===== src/rtl/proc_pkg.sv =====
// rtl/proc_pkg.sv - shared types and constants for the redirect unit
package proc_pkg;

  localparam int          XLEN   = 32;
  localparam logic [31:0] PC_INC = 32'd4;

  typedef enum logic [1:0] {
    IDLE  = 2'd0,
    HOLD  = 2'd1,
    FLUSH = 2'd2
  } state_t;

  // Higher encoding wins when several decode bits are set
  typedef enum logic [2:0] {
    CLS_NONE = 3'd0,
    CLS_BNE  = 3'd1,
    CLS_BEQ  = 3'd2,
    CLS_JMP  = 3'd3,
    CLS_JR   = 3'd4
  } cls_t;

  function automatic cls_t pick_class(input logic jr, input logic j,
                                      input logic jal, input logic beq,
                                      input logic bne);
    if (jr)            return CLS_JR;
    else if (j || jal) return CLS_JMP;
    else if (beq)      return CLS_BEQ;
    else if (bne)      return CLS_BNE;
    else               return CLS_NONE;
  endfunction

endpackage


===== src/rtl/proc_target_calc.sv =====
// rtl/proc_target_calc.sv - combinational target, taken and misalign resolution
module proc_target_calc
  import proc_pkg::*;
(
  input  logic [XLEN-1:0] i_ex_pc,
  input  logic            i_is_beq,
  input  logic            i_is_bne,
  input  logic            i_is_j,
  input  logic            i_is_jal,
  input  logic            i_is_jr,
  input  logic [15:0]     i_imm16,
  input  logic [25:0]     i_target26,
  input  logic [XLEN-1:0] i_rs_val,
  input  logic [XLEN-1:0] i_rt_val,
  output logic [XLEN-1:0] o_target,
  output logic [XLEN-1:0] o_pc_plus4,
  output logic            o_taken,
  output logic            o_misalign,
  output logic            o_link
);

  cls_t            w_cls;
  logic [XLEN-1:0] w_br_off;

  assign w_cls      = pick_class(i_is_jr, i_is_j, i_is_jal, i_is_beq, i_is_bne);
  assign o_pc_plus4 = i_ex_pc + PC_INC;
  assign w_br_off   = {{14{i_imm16[15]}}, i_imm16, 2'b00};

  always_comb begin
    o_target   = '0;
    o_taken    = 1'b0;
    o_misalign = 1'b0;
    o_link     = 1'b0;
    case (w_cls)
      CLS_JR: begin
        o_target   = {i_rs_val[XLEN-1:2], 2'b00};
        o_taken    = 1'b1;
        o_misalign = |i_rs_val[1:0];
      end
      CLS_JMP: begin
        o_target = {o_pc_plus4[XLEN-1:28], i_target26, 2'b00};
        o_taken  = 1'b1;
        o_link   = i_is_jal;
      end
      CLS_BEQ: begin
        o_target = o_pc_plus4 + w_br_off;
        o_taken  = (i_rs_val == i_rt_val);
      end
      CLS_BNE: begin
        o_target = o_pc_plus4 + w_br_off;
        o_taken  = (i_rs_val != i_rt_val);
      end
      default: ;
    endcase
  end

endmodule


===== src/rtl/proc_redirect.sv =====
// rtl/proc_redirect.sv - branch/jump resolution driving the PC redirect interface
module proc_redirect
  import proc_pkg::*;
#(
  parameter int FLUSH_DEPTH = 2,
  parameter int CNT_W       = 16
) (
  input  logic             clk,
  input  logic             nrst,
  input  logic             ex_valid,
  input  logic [31:0]      ex_pc,
  input  logic             is_beq,
  input  logic             is_bne,
  input  logic             is_j,
  input  logic             is_jal,
  input  logic             is_jr,
  input  logic [15:0]      imm16,
  input  logic [25:0]      target26,
  input  logic [31:0]      rs_val,
  input  logic [31:0]      rt_val,
  input  logic             stall,
  output logic [31:0]      new_pc,
  output logic             pc_src,
  output logic             flush,
  output logic             link_valid,
  output logic [31:0]      link_addr,
  output logic             misalign,
  output logic [CNT_W-1:0] taken_cnt
);

  // Flush cycles remaining after the acceptance cycle itself
  localparam logic [2:0] FCNT_INIT = 3'(FLUSH_DEPTH - 1);

  state_t           r_state;
  state_t           w_next;
  logic [2:0]       r_fcnt;
  logic [31:0]      r_new_pc;
  logic             r_link_valid;
  logic [31:0]      r_link_addr;
  logic             r_misalign;
  logic [CNT_W-1:0] r_taken_cnt;

  logic [31:0] w_target;
  logic [31:0] w_pc_plus4;
  logic        w_taken;
  logic        w_mis;
  logic        w_link;
  logic        w_resolve;
  logic        w_accept;

  proc_target_calc u_calc (
    .i_ex_pc    (ex_pc),
    .i_is_beq   (is_beq),
    .i_is_bne   (is_bne),
    .i_is_j     (is_j),
    .i_is_jal   (is_jal),
    .i_is_jr    (is_jr),
    .i_imm16    (imm16),
    .i_target26 (target26),
    .i_rs_val   (rs_val),
    .i_rt_val   (rt_val),
    .o_target   (w_target),
    .o_pc_plus4 (w_pc_plus4),
    .o_taken    (w_taken),
    .o_misalign (w_mis),
    .o_link     (w_link)
  );

  assign w_resolve = (r_state == IDLE) && ex_valid && w_taken;
  assign w_accept  = (r_state == HOLD) && !stall;

  always_ff @(posedge clk) begin
    if (nrst) r_state <= IDLE;
    else      r_state <= w_next;
  end

  always_comb begin
    w_next = r_state;
    case (r_state)
      IDLE:    if (w_resolve) w_next = HOLD;
      HOLD:    if (!stall) w_next = (FLUSH_DEPTH > 1) ? FLUSH : IDLE;
      FLUSH:   if (r_fcnt <= 3'd1) w_next = IDLE;
      default: w_next = IDLE;
    endcase
  end

  always_comb begin
    pc_src = (r_state == HOLD);
    flush  = (r_state != IDLE);
  end

  always_ff @(posedge clk) begin
    if (nrst) begin
      r_fcnt       <= '0;
      r_new_pc     <= '0;
      r_link_valid <= 1'b0;
      r_link_addr  <= '0;
      r_misalign   <= 1'b0;
      r_taken_cnt  <= '0;
    end else begin
      r_link_valid <= w_resolve && w_link;
      if (w_resolve) r_new_pc <= w_target;
      if (w_resolve && w_link) r_link_addr <= w_pc_plus4;
      if (w_resolve && w_mis) r_misalign <= 1'b1;
      if (w_accept && (r_taken_cnt != {CNT_W{1'b1}}))
        r_taken_cnt <= r_taken_cnt + CNT_W'(1);
      if (w_accept)
        r_fcnt <= FCNT_INIT;
      else if (r_state == FLUSH)
        r_fcnt <= r_fcnt - 3'd1;
    end
  end

  assign new_pc     = r_new_pc;
  assign link_valid = r_link_valid;
  assign link_addr  = r_link_addr;
  assign misalign   = r_misalign;
  assign taken_cnt  = r_taken_cnt;

endmodule


===== config.mk =====
export PLATFORM = ihp-sg13g2
export DESIGN_NAME = proc_redirect
export DESIGN_NICKNAME = d
export VERILOG_FILES = /design/src/rtl/proc_pkg.sv /design/src/rtl/proc_target_calc.sv /design/src/rtl/proc_redirect.sv
export SDC_FILE = /design/constraint.sdc
export NUM_CORES = 1
export LEC_CHECK = 0
export ABC_AREA = 1
export BUFFER_PORTS_ARGS = -buffer_cell sg13g2_buf_2
export CAP_MARGIN = 20
export CORE_MARGIN = 30
export CORE_UTILIZATION = 30
export DETAILED_ROUTE_END_ITERATION = 16
export SLEW_MARGIN = 20
export SYNTH_ARGS = -nofsm -noshare
export SYNTH_HDL_FRONTEND = slang
export SYNTH_HIERARCHICAL = 1
export SYNTH_SLANG_ARGS = --single-unit

===== constraint.sdc =====
create_clock -name clk -period 6.78 [get_ports clk]
set_clock_uncertainty 0.2 [all_clocks]
set_input_delay 1.356 -clock clk [delete_from_list [all_inputs] [get_ports clk]]
set_output_delay 1.356 -clock clk [all_outputs]
set_load 0.03 [all_outputs]

; After elaboration in Yosys (flattened, before gate mapping)
; Cells that the tools add are included.
[op_classes]
reduce_logical = 16
add_sub_neg = 4
eq_ne = 12
muxes = 14
order_cmp = 1
[op_table]
columns = operator, count
row1 = $pmux W32 S3, 1
row2 = $add A32 B3 Y32 const B, 1
row3 = $add A32 B32 Y32, 1
row4 = $eq A32 B32 Y1, 1
row5 = $ne A32 B32 Y1, 1
row6 = $add A16 B1 Y16 const B, 1
row7 = $ne A16 B16 Y1 const B, 1
row8 = $mux W3, 3
row9 = $reduce_or A2 Y1, 4
row10 = $eq A3 B2 Y1 const B, 2
row11 = $logic_and A1 B1 Y1, 6
row12 = $mux W2, 3
row13 = $ne A2 B2 Y1 const B, 3
row14 = $pmux W2 S3, 1
row15 = $mux W1, 5
row16 = $reduce_bool A2 Y1, 2
row17 = $eq A3 B1 Y1 const B, 1
row18 = $eq A3 B3 Y1 const B, 1
row19 = $le A3 B1 Y1 const B, 1
row20 = $pmux W1 S3, 1
row21 = $reduce_and A3 Y1, 1
row22 = $sub A3 B1 Y3 const B, 1
row23 = $eq A2 B1 Y1 const B, 1
row24 = $eq A2 B2 Y1 const B, 1
row25 = 3 further kinds, 3
[totals]
reg_bits = 87
output_inout_bits = 84
word_cells = 55
inputBits = 147

; Longest topological paths before layout
; Gate-level depths: netlist of run 1.
[depth]
ltp_word = 10
mapped_depth = 33
mapped_depth_nobuf = 32

; By module
; Netlist of run 1, hierarchy kept.
[modules_own_cells]
columns = mod, area_each_um2, cells_each, instances, seq_area_each_um2
row1 = proc_redirect, 7148.7, 436, 1, 4262.0
row2 = proc_target_calc, 4389.6, 476, 1, 0.0

; Least setup slack after synthesis of run 1
; OpenSTA, ideal clock, no wires.
[synth_timing]
kind = input-to-reg
start = input ex_pc[2]
end = register r_new_pc[31], in the netlist new_pc[31]
stages = 27
path_buffers = 1
path_slack_ns = 2.393
setup_time_ns = 0.126
t_required_ns = 6.454
t_arrival_ns = 4.061
path_cell_list = buf_8 nand3_1 nor2_2 nand4_1 nor3_2 nand4_1 nor3_2 nand3_1 nor2b_2 nand2_2 nor2b_2 nand4_1 nor2_2 nand3_1 nand2b_2 nor2b_2 nand3_1 nor2b_2 xnor2_1 nor2_1 nand2_2 nand2_1 nand2_1 nand3_1 nand2_1 inv_1 a21oi_1
[synth_via]
elab_chain_cells = 3
[synth_rtl]
columns = element, line_no
row1 = from (decl), proc_redirect.sv:11  ; input logic [31:0] ex_pc,
row2 = $add A32 B3 Y32, proc_target_calc.sv:26  ; assign o_pc_plus4 = i_ex_pc + PC_INC;
row3 = via w_pc_plus4[30], proc_redirect.sv:44  ; logic [31:0] w_pc_plus4;
row4 = $add A32 B32 Y32, "proc_target_calc.sv:46, proc_target_calc.sv:50"
row5 = $pmux W32 S3, proc_target_calc.sv:34  ; case (w_cls)
row6 = via w_target[31], proc_redirect.sv:43  ; logic [31:0] w_target;
row7 = to (signal assigned), proc_redirect.sv:102  ; if (w_resolve) r_new_pc <= w_target;
row8 = to (decl), proc_redirect.sv:37  ; logic [31:0] r_new_pc;
; The timed path passes the listed nets, and every way through them passes these cells.
; A chain may end at the register's enable or synchronous reset.

; Worst setup path after layout of run 1
; Ends and elaborated chain as after synthesis.

==> reports/metrics.cfg, run 1 <==
[sta]
period_needed_ns = 4.87
hold_violations = 0
max_freq_mhz = 205
slew_headroom_pct = 84.3
maxSlewViolCount = 0
fin_tns_setup_ns = 0
setup_viol = 0
tightestPinTransition_ns = 0.394
drv_fanout = 1
rsz0062_at_grt = no
fin_crit_sh_pct = 71.8

[synthesis]
syn_inst = 912
yosysSeqAreaShare_pct = 36.9
syn_area_sq_um = 11500
synth_top_cell_area_share_pct = 36.9
synth_seq_cells = 87
syn-mean-instance-area_sq_um = 12.7
ys_top_cells_by_area = dfrbpq_1, o21ai_1, xnor2_1
synth.distinct_cells = 31
yosysWarnings = 4
yosysTopAreaCell = dfrbpq_1

[clock_network]
cts_buffer_depth = 2
htree_levels = 4
cts_setup_buffers = 0
postCtsHoldBufs = 0
clkTransAtPathRegs_ns = 0.03
clock_latency_ns = 0.30
cts_sinks = 87
cts_root_buf = buf_8
cts_resized = 0
tritoncts = built
cts_made_buffers = 17

[layout]
drive_above_1_share_pct = 21.8
diodes = 0
nets = 1405
utilization_pct = 39.9
fillers = 2508
fin_cells = 1265
syn_to_final_growth_pct = 30.6

[critical_path]
crit_fanout = 6
critPathLaunch = ex_pc[2]
crit_required_ns = 6.74
start_kind = input port
rrSetupSlack_ns = 4.22
worst-setup-path-type = input port to flop
critPathCaptureType = flop
cp.arrival_ns = 4.83
r2r-start = taken_cnt[1]

[outcome]
violations = fanout limit
status = complete, but fails checks

[global_routing]
grtUsagemetal3_pct = 11.1
top_usage_layer = Metal2
antenna_found_initial = 0
grt_pass1_vias = 6840
track_usage_pct = 6.97
grt_overflow = 0
grtUsagemetal4_pct = 0.0853
metal2_usage_pct = 17.4
grt_pass1_wl_mm = 49.9
grt_start_max_net_pins = 17

[die]
ioPinCount = 231
core_area_sq_um = 37800
die_y_um = 256
num_rows = 51
die_area_sq_um = 65600
start_util_pct = 30.6
fp.dieW_um = 256
tapcell.inserted = 0

[drt]
wl_per_cell_um = 27.8
via_count = 6750
drtPass1Iterations = 5
detail_route.iter0.violations = 353
vias_per_cell = 5.34
detail-route-antenna-nets = 0
post-route-drc-count = 0
drt_wl_total_mm = 35.2

[run]
drv_cap = 0

[power_and_ir_drop]
powerDensity_nw_per_um2 = 102
leakagePower_nw = 1480
vdd_drop_max_v = 0.00178

[placement]
globalplace.congestion = 0.549
io_buffers = 230
dp.cells = 1239
dp_hpwl_mm = 30.6

[hold_path]
hold_path_startpoint = link_addr[4]
hp-class = flop to flop

[kinds of logic after synthesis]
logic type      after synthesis  share of synthesized area (%)
other cells                   1                         0.0629
buf+inv                     191                           10.3
simple gates                317                           23.3
flops                        87                           36.9
xor+xnor                     85                           10.7
compound gates              231                           18.7
[path summary, 6_finish.rpt]
| path | cells past startpoint | endpoint |
|---|---|---|
| hold reg to reg | 2 | link_addr[4] |
| hold / removal | 2 | link_addr[4] |
| setup reg to reg | 12 | taken_cnt[3] |
| setup / recovery | 27 | new_pc[31] |
[state kept, by name, indices dropped and copies added (netlist names)]
| signal | count |
|---|---|
| misalign | 1 |
| r_state | 2 |
| link_addr | 32 |
| r_fcnt | 3 |
| link_valid | 1 |
| taken_cnt | 16 |
| new_pc | 32 |
[synthesized netlist by cell type]
master	number
nor2b_1	14
nand2_1	112
nand3_1	51
a21oi_1	95
nand2b_1	9
tiehi	1
inv_8	1
inv_2	1
nand3b_1	2
nor3_1	8
buf_8	2
xor2_1	24
and2_1	13
nand2_2	5
a22oi_1	34
dlygate4sd2_1	1
nor3_2	6
or2_1	2
xnor2_1	61
o21ai_1	102
inv_1	147
nand2b_2	1
dfrbpq_1	87
nor2_2	11
buf_4	2
nor2b_2	4
buf_1	35
nand4_1	11
nor4_1	6
nor2_1	62
buf_2	2
[layer usage]
metal | wire (um) | vias up
Metal3 | 15200 | 119
Metal4 | 1100 | 0
Metal2 | 18900 | 3006
Metal5 | 0 | -
Metal1 | - | 3625
[stage by stage]
step	worst slack (ns)	cell area [sq um]	hold slack, ns	total power [mW]
global placement	1.72	14300	0.0741	1.01
finish	1.91	15100	0.0848	1.54
CTS	1.92	15100	0.0851	1.56
global route	1.52	15100	0.0987	1.61
detailed placement	1.60	14300	0.0770	1.01
floorplan	2.39	12200	0.0886	0.908
[layout by cell type, fill, tap and decap left out, types with 13 or more instances in the layout]
| cell | instances |
|---|---|
| buf_2 | 230 |
| xnor2_1 | 61 |
| inv_1 | 156 |
| xor2_1 | 24 |
| nor2b_1 | 14 |
| buf_1 | 53 |
| tiehi | 87 |
| and2_1 | 13 |
| nand3_1 | 51 |
| a22oi_1 | 34 |
| nand2_1 | 112 |
| dfrbpq_1 | 87 |
| o21ai_1 | 102 |
| a21oi_1 | 95 |
| nor2_1 | 62 |
| buf_16 | 16 |
[where the power goes]
part	total, mW	switching [mW]	internal [mW]
clock network	0.533	0.175	0.357
registers	0.748	0.0122	0.736
logic	0.259	0.163	0.0959
[area by class of cell]
type | instances | area [sq um] | share of cell area, %
Multi-Input combinational cell | 633 | 6080 | 40.4
Sequential cell | 87 | 4260 | 28.3
Timing Repair Buffer | 283 | 2470 | 16.4
Inverter | 149 | 826 | 5.48
Clock buffer | 17 | 749 | 4.97
Tie cell | 87 | 631 | 4.19
Clock inverter | 9 | 49.0 | 0.325
[critical path, cell delays in order]
cell      delay, ns
buf_2          0.08
nand3_1        0.21
nor2_2         0.14
nand4_1        0.31
nor3_2         0.20
nand4_1        0.24
nor3_2         0.19
nand3_1        0.17
nor2b_2        0.10
nand2_2        0.08
nor2b_2        0.09
nand4_1        0.22
nor2_2         0.13
nand3_1        0.19
nand2b_2       0.18
nor2b_2        0.09
nand3_1        0.13
nor2b_2        0.14
xnor2_1        0.13
nor2_1         0.10
nand2_2        0.07
nand2_1        0.04
nand2_1        0.05
nand3_1        0.04
nand2_1        0.06
inv_1          0.04
a21oi_1        0.05
No activity file was read; power rests on OpenSTA's default activity.
==> run 2, diff against run 1 <==
==> constraint.sdc (replaced) <==
create_clock -name clk -period 4.9 [get_ports clk]
set_clock_uncertainty 0.2 [all_clocks]
set_input_delay 0.98 -clock clk [delete_from_list [all_inputs] [get_ports clk]]
set_output_delay 0.98 -clock clk [all_outputs]
set_load 0.03 [all_outputs]
==> reports/metrics.cfg, run 2 (synthesized netlist as in run 1, its figures left out) <==
[global_routing]
grt_pass1_wl_mm = 50.2
grt_start_max_net_pins = 17
grt_overflow = 0
antenna_found_initial = 0
grt_pass1_vias = 6882
track_usage_pct = 7.02

[layout]
drive_above_1_share_pct = 21.9
layout_commonest_cell = buf_2
nets = 1406
diodes = 0
syn_to_final_growth_pct = 30.7
final_cell_mix = buf_2, inv_1, nand2_1, o21ai_1, a21oi_1
utilization_pct = 39.9
design_area_sq_um = 15100
fin_cells = 1266
fillers = 2505

[placement]
preCtsSetupSlack_ns = 0.231
globalplace.congestion = 0.548
dpl_cell_area_sq_um = 14300
io_buffers = 230
dp.cells = 1240
dp_hpwl_mm = 30.6

[critical_path]
worst-setup-path-type = input port to flop
ff2ff_path_depth = 12
critPathMostFrequentCell = nand3_1
crit_slowest_cell = nand4_1
r2r-start = taken_cnt[1]
start_kind = input port
critPathLaunch = ex_pc[2]
crit_fanout = 6
crit_required_ns = 4.87
endpoint = new_pc[31]
cpLargestDelayFamily = simple AND/OR/NAND/NOR gates
reg2reg_to = taken_cnt[3]
cp.arrival_ns = 4.38
rrSetupSlack_ns = 2.39
path_depth = 26
cpPeakStageDelay_ns = 0.30
critPathCaptureType = flop
critPathBufInv = 2

[die]
num_rows = 51
ioPinCount = 231
die_area_sq_um = 65600
core_area_sq_um = 37800
fp.dieW_um = 256
die_y_um = 256
tapcell.inserted = 0
start_util_pct = 30.6

[sta]
drv_fanout = 1
hold_violations = 0
maxSlewViolCount = 0
slew_headroom_pct = 85.9
period_needed_ns = 4.40
fin_tns_setup_ns = 0
setup_ws_ns = 0.495
tightestPinTransition_ns = 0.354
fin_crit_sh_pct = 89.9
setup_viol = 0
rsz0062_at_grt = no
max_freq_mhz = 227
worst_hold_slack_ns = 0.0869

[drt]
detail-route-antenna-nets = 0
drtPass1Iterations = 4
wl_per_cell_um = 27.9
drt_wl_total_mm = 35.4
vias_per_cell = 5.32
via_count = 6729
post-route-drc-count = 0
detail_route.iter0.violations = 352

[clock_network]
clkTransAtPathRegs_ns = 0.03
cts_root_buf = buf_8
clock_latency_ns = 0.30
cts_resized = 0
cts_setup_buffers = 0
cts_made_buffers = 17
cts_buffer_depth = 2
cts_sinks = 87
tritoncts = built
htree_levels = 4
postCtsHoldBufs = 0

[hold_path]
hp-class = flop to flop
hold_depth = 2
hold_path_startpoint = link_addr[5]

[run]
drv_cap = 0

[power_and_ir_drop]
pwr-share-comb_pct = 16.8
powerDensity_nw_per_um2 = 142
seqPwrFrac_pct = 48.4
power_mw = 2.14
clockPowerShare_pct = 34.8
leakagePower_nw = 1480
power_switching_mw = 0.493
p_sw_share_pct = 23.0
intPower_mw = 1.64
vdd_drop_max_v = 0.00681

[outcome]
violations = fanout limit
status = complete, but fails checks

## run 2: cell count changes in the layout (fill, tap and decap cells not counted)
cell and change:
buf_2 +1
## run 2: worst min path at each step
| stage | endpoint | slack (ns) |
|---|---|---|
| finish | link_addr[5] | 0.09 |
| detailed placement | link_addr[22] | 0.08 |
| global placement | link_addr[1] | 0.08 |
| CTS | link_addr[25] | 0.09 |
| global route | link_addr[27] | 0.11 |
| floorplan | r_fcnt[1] | 0.09 |
## run 2: area by class of cell
class | instances | area, sq um | share of cell area, %
clock buffers | 17 | 749 | 4.97
clock inverters | 9 | 49.0 | 0.325
multi-input cells | 633 | 6080 | 40.3
flip-flops and latches | 87 | 4260 | 28.3
inverters | 149 | 826 | 5.47
tie cells | 87 | 631 | 4.19
repair buffers | 284 | 2480 | 16.4
## run 2: power by group through the flow
stage               Clock, mW  Sequential (mW)  Combinational (mW)
global placement            0             1.04               0.357
CTS                     0.763             1.04               0.362
floorplan                   0             1.08               0.176
global route            0.792             1.04               0.398
detailed placement          0             1.04               0.360
finish                  0.745             1.04               0.359
## run 2: worst register-to-register path: stages, from the launching register on
cell and delay [ns]:
dfrbpq_1 0.23, nand2_2 0.10, nor3_2 0.16, nand4_1 0.24, nor3_2 0.20, nand4_1 0.25
nor3_2 0.17, nand3_1 0.30, nand2_2 0.22, inv_8 0.06, buf_1 0.15, nor2_2 0.07
nor2_1 0.04
## run 2: routing by layer
metal / up-vias / track usage, % / routed length, um
Metal4: 0 / 0 / 747
Metal3: 95 / 11.1 / 15400
Metal1: 3629 / - / -
Metal5: - / 0 / 0
Metal2: 3005 / 17.6 / 19200
==> run 3, diff against run 2 <==
--- a/config.mk
+++ b/config.mk
@@ -6,11 +6,12 @@
 export NUM_CORES = 1
 export LEC_CHECK = 0
 export ABC_AREA = 1
-export BUFFER_PORTS_ARGS = -buffer_cell sg13g2_buf_2
+export BUFFER_PORTS_ARGS = -buffer_cell sg13g2_buf_4
 export CAP_MARGIN = 20
 export CORE_MARGIN = 30
 export CORE_UTILIZATION = 30
 export DETAILED_ROUTE_END_ITERATION = 16
+export GPL_ROUTABILITY_DRIVEN = 0
 export SLEW_MARGIN = 20
 export SYNTH_ARGS = -nofsm -noshare
 export SYNTH_HDL_FRONTEND = slang
==> reports/metrics.cfg, run 3 (synthesized netlist as in run 1, its figures left out) <==
[global_routing]
grt_pass1_wl_mm = 51.5
grt_overflow = 0
antenna_found_initial = 0
grt_start_max_net_pins = 17
track_usage_pct = 7.18
grt_pass1_vias = 6992

[clock_network]
cts_root_buf = buf_8
postCtsHoldBufs = 0
tritoncts = built
cts_sinks = 87
clock_latency_ns = 0.30
htree_levels = 4
cts_setup_buffers = 0
cts_made_buffers = 17
clkTransAtPathRegs_ns = 0.03
cts_buffer_depth = 2
cts_resized = 0

[power_and_ir_drop]
vdd_drop_max_v = 0.00325
clockPowerShare_pct = 33.8
intPower_mw = 1.69
powerDensity_nw_per_um2 = 133
power_switching_mw = 0.487
seqPwrFrac_pct = 47.6
pwr-share-comb_pct = 18.5
leakagePower_nw = 1440
p_sw_share_pct = 22.4

[layout]
drive_above_1_share_pct = 21.9
diodes = 0
utilization_pct = 43.3
regArea_sq_um = 4260
final_cell_mix = buf_4, inv_1, nand2_1, o21ai_1, a21oi_1
syn_to_final_growth_pct = 41.6
nets = 1407
layout_commonest_cell = buf_4
multi_input_area_sq_um = 6080
fillers = 2386

[critical_path]
crit_slowest_cell = xor2_1
critPathBufInv = 2
crit_required_ns = 4.87
worst-setup-path-type = input port to flop
cp.arrival_ns = 4.17
cpLargestDelayFamily = simple AND/OR/NAND/NOR gates
start_kind = input port
cpPeakStageDelay_ns = 0.27
crit_fanout = 6
critPathMostFrequentCell = nand3_1
critPathCaptureType = flop

[drt]
detail_route.iter0.violations = 329
post-route-drc-count = 0
via_count = 6785
detail-route-antenna-nets = 0
vias_per_cell = 5.36
wl_per_cell_um = 28.1
drtPass1Iterations = 4
drt_wl_total_mm = 35.6

[sta]
setup_viol = 0
slew_headroom_pct = 85.3
fin_tns_setup_ns = 0
tightestPinTransition_ns = 0.369
drv_fanout = 1
maxSlewViolCount = 0
worst_hold_slack_ns = 0.0878
fin_crit_sh_pct = 85.6
period_needed_ns = 4.19
hold_violations = 0
max_freq_mhz = 238
rsz0062_at_grt = no

[die]
ioPinCount = 231
core_area_sq_um = 37800
fp.dieW_um = 256
die_y_um = 256
die_area_sq_um = 65600
num_rows = 51
start_util_pct = 30.6
tapcell.inserted = 0

[run]
drv_cap = 0

[placement]
dp_hpwl_mm = 31.3
io_buffers = 230

[hold_path]
hp-class = flop to flop

[outcome]
violations = fanout limit
status = complete, but fails checks

-- run 3: worst paths after layout --
| check | startpoint | end | slack, ns | cells past startpoint |
|---|---|---|---|---|
| worst min-delay path | link_addr[3] | link_addr[3] | 0.09 | 2 |
| worst max register to register | taken_cnt[1] | taken_cnt[6] | 2.37 | 12 |
| worst min register to register | link_addr[3] | link_addr[3] | 0.09 | 2 |
| worst max-delay path | ex_pc[3] | new_pc[31] | 0.71 | 26 |
-- run 3: power groups by stage --
stage | Combinational (mW) | Clock [mW] | Sequential [mW]
3_5_place_dp | 0.405 | 0 | 1.05
5_1_grt | 0.444 | 0.783 | 1.04
4_1_cts | 0.407 | 0.757 | 1.04
6_report | 0.403 | 0.736 | 1.04
3_3_place_gp | 0.401 | 0 | 1.04
2_1_floorplan | 0.176 | 0 | 1.08
-- run 3: final cells by class --
type                       count  area share (%)
clock buffer                  17            4.59
clock inverter                 9           0.300
inverter                     149            5.05
multi-input combinational    633            37.2
sequential                    87            26.1
tie                           87            3.86
timing repair buffer         285            22.9
-- run 3: worst min-delay path, stage by stage, from the launching register on --
cell and delay [ns]:
dfrbpq_1 0.17, inv_1 0.03, a21oi_1 0.05
-- run 3: layer usage --
layer	part of all wire (%)	vias up	global-route usage [%]	routed length, um
Metal1	-	3633	-	-
Metal2	54	3015	18.3	19100
Metal4	3.3	2	0	1190
Metal3	43	135	11.1	15300
Metal5	0.0028	-	0	1
-- run 3: metrics by stage --
step | cells | setup WS, ns | total power [mW] | cell area, sq um
floorplan | 998 | 0.889 | 1.26 | 12200
global placement | 1241 | 0.456 | 1.45 | 15500
detailed placement | 1241 | 0.346 | 1.45 | 15500
CTS | 1267 | 0.665 | 2.20 | 16300
global route | 1267 | 0.270 | 2.27 | 16300
finish | 1267 | 0.706 | 2.18 | 16300
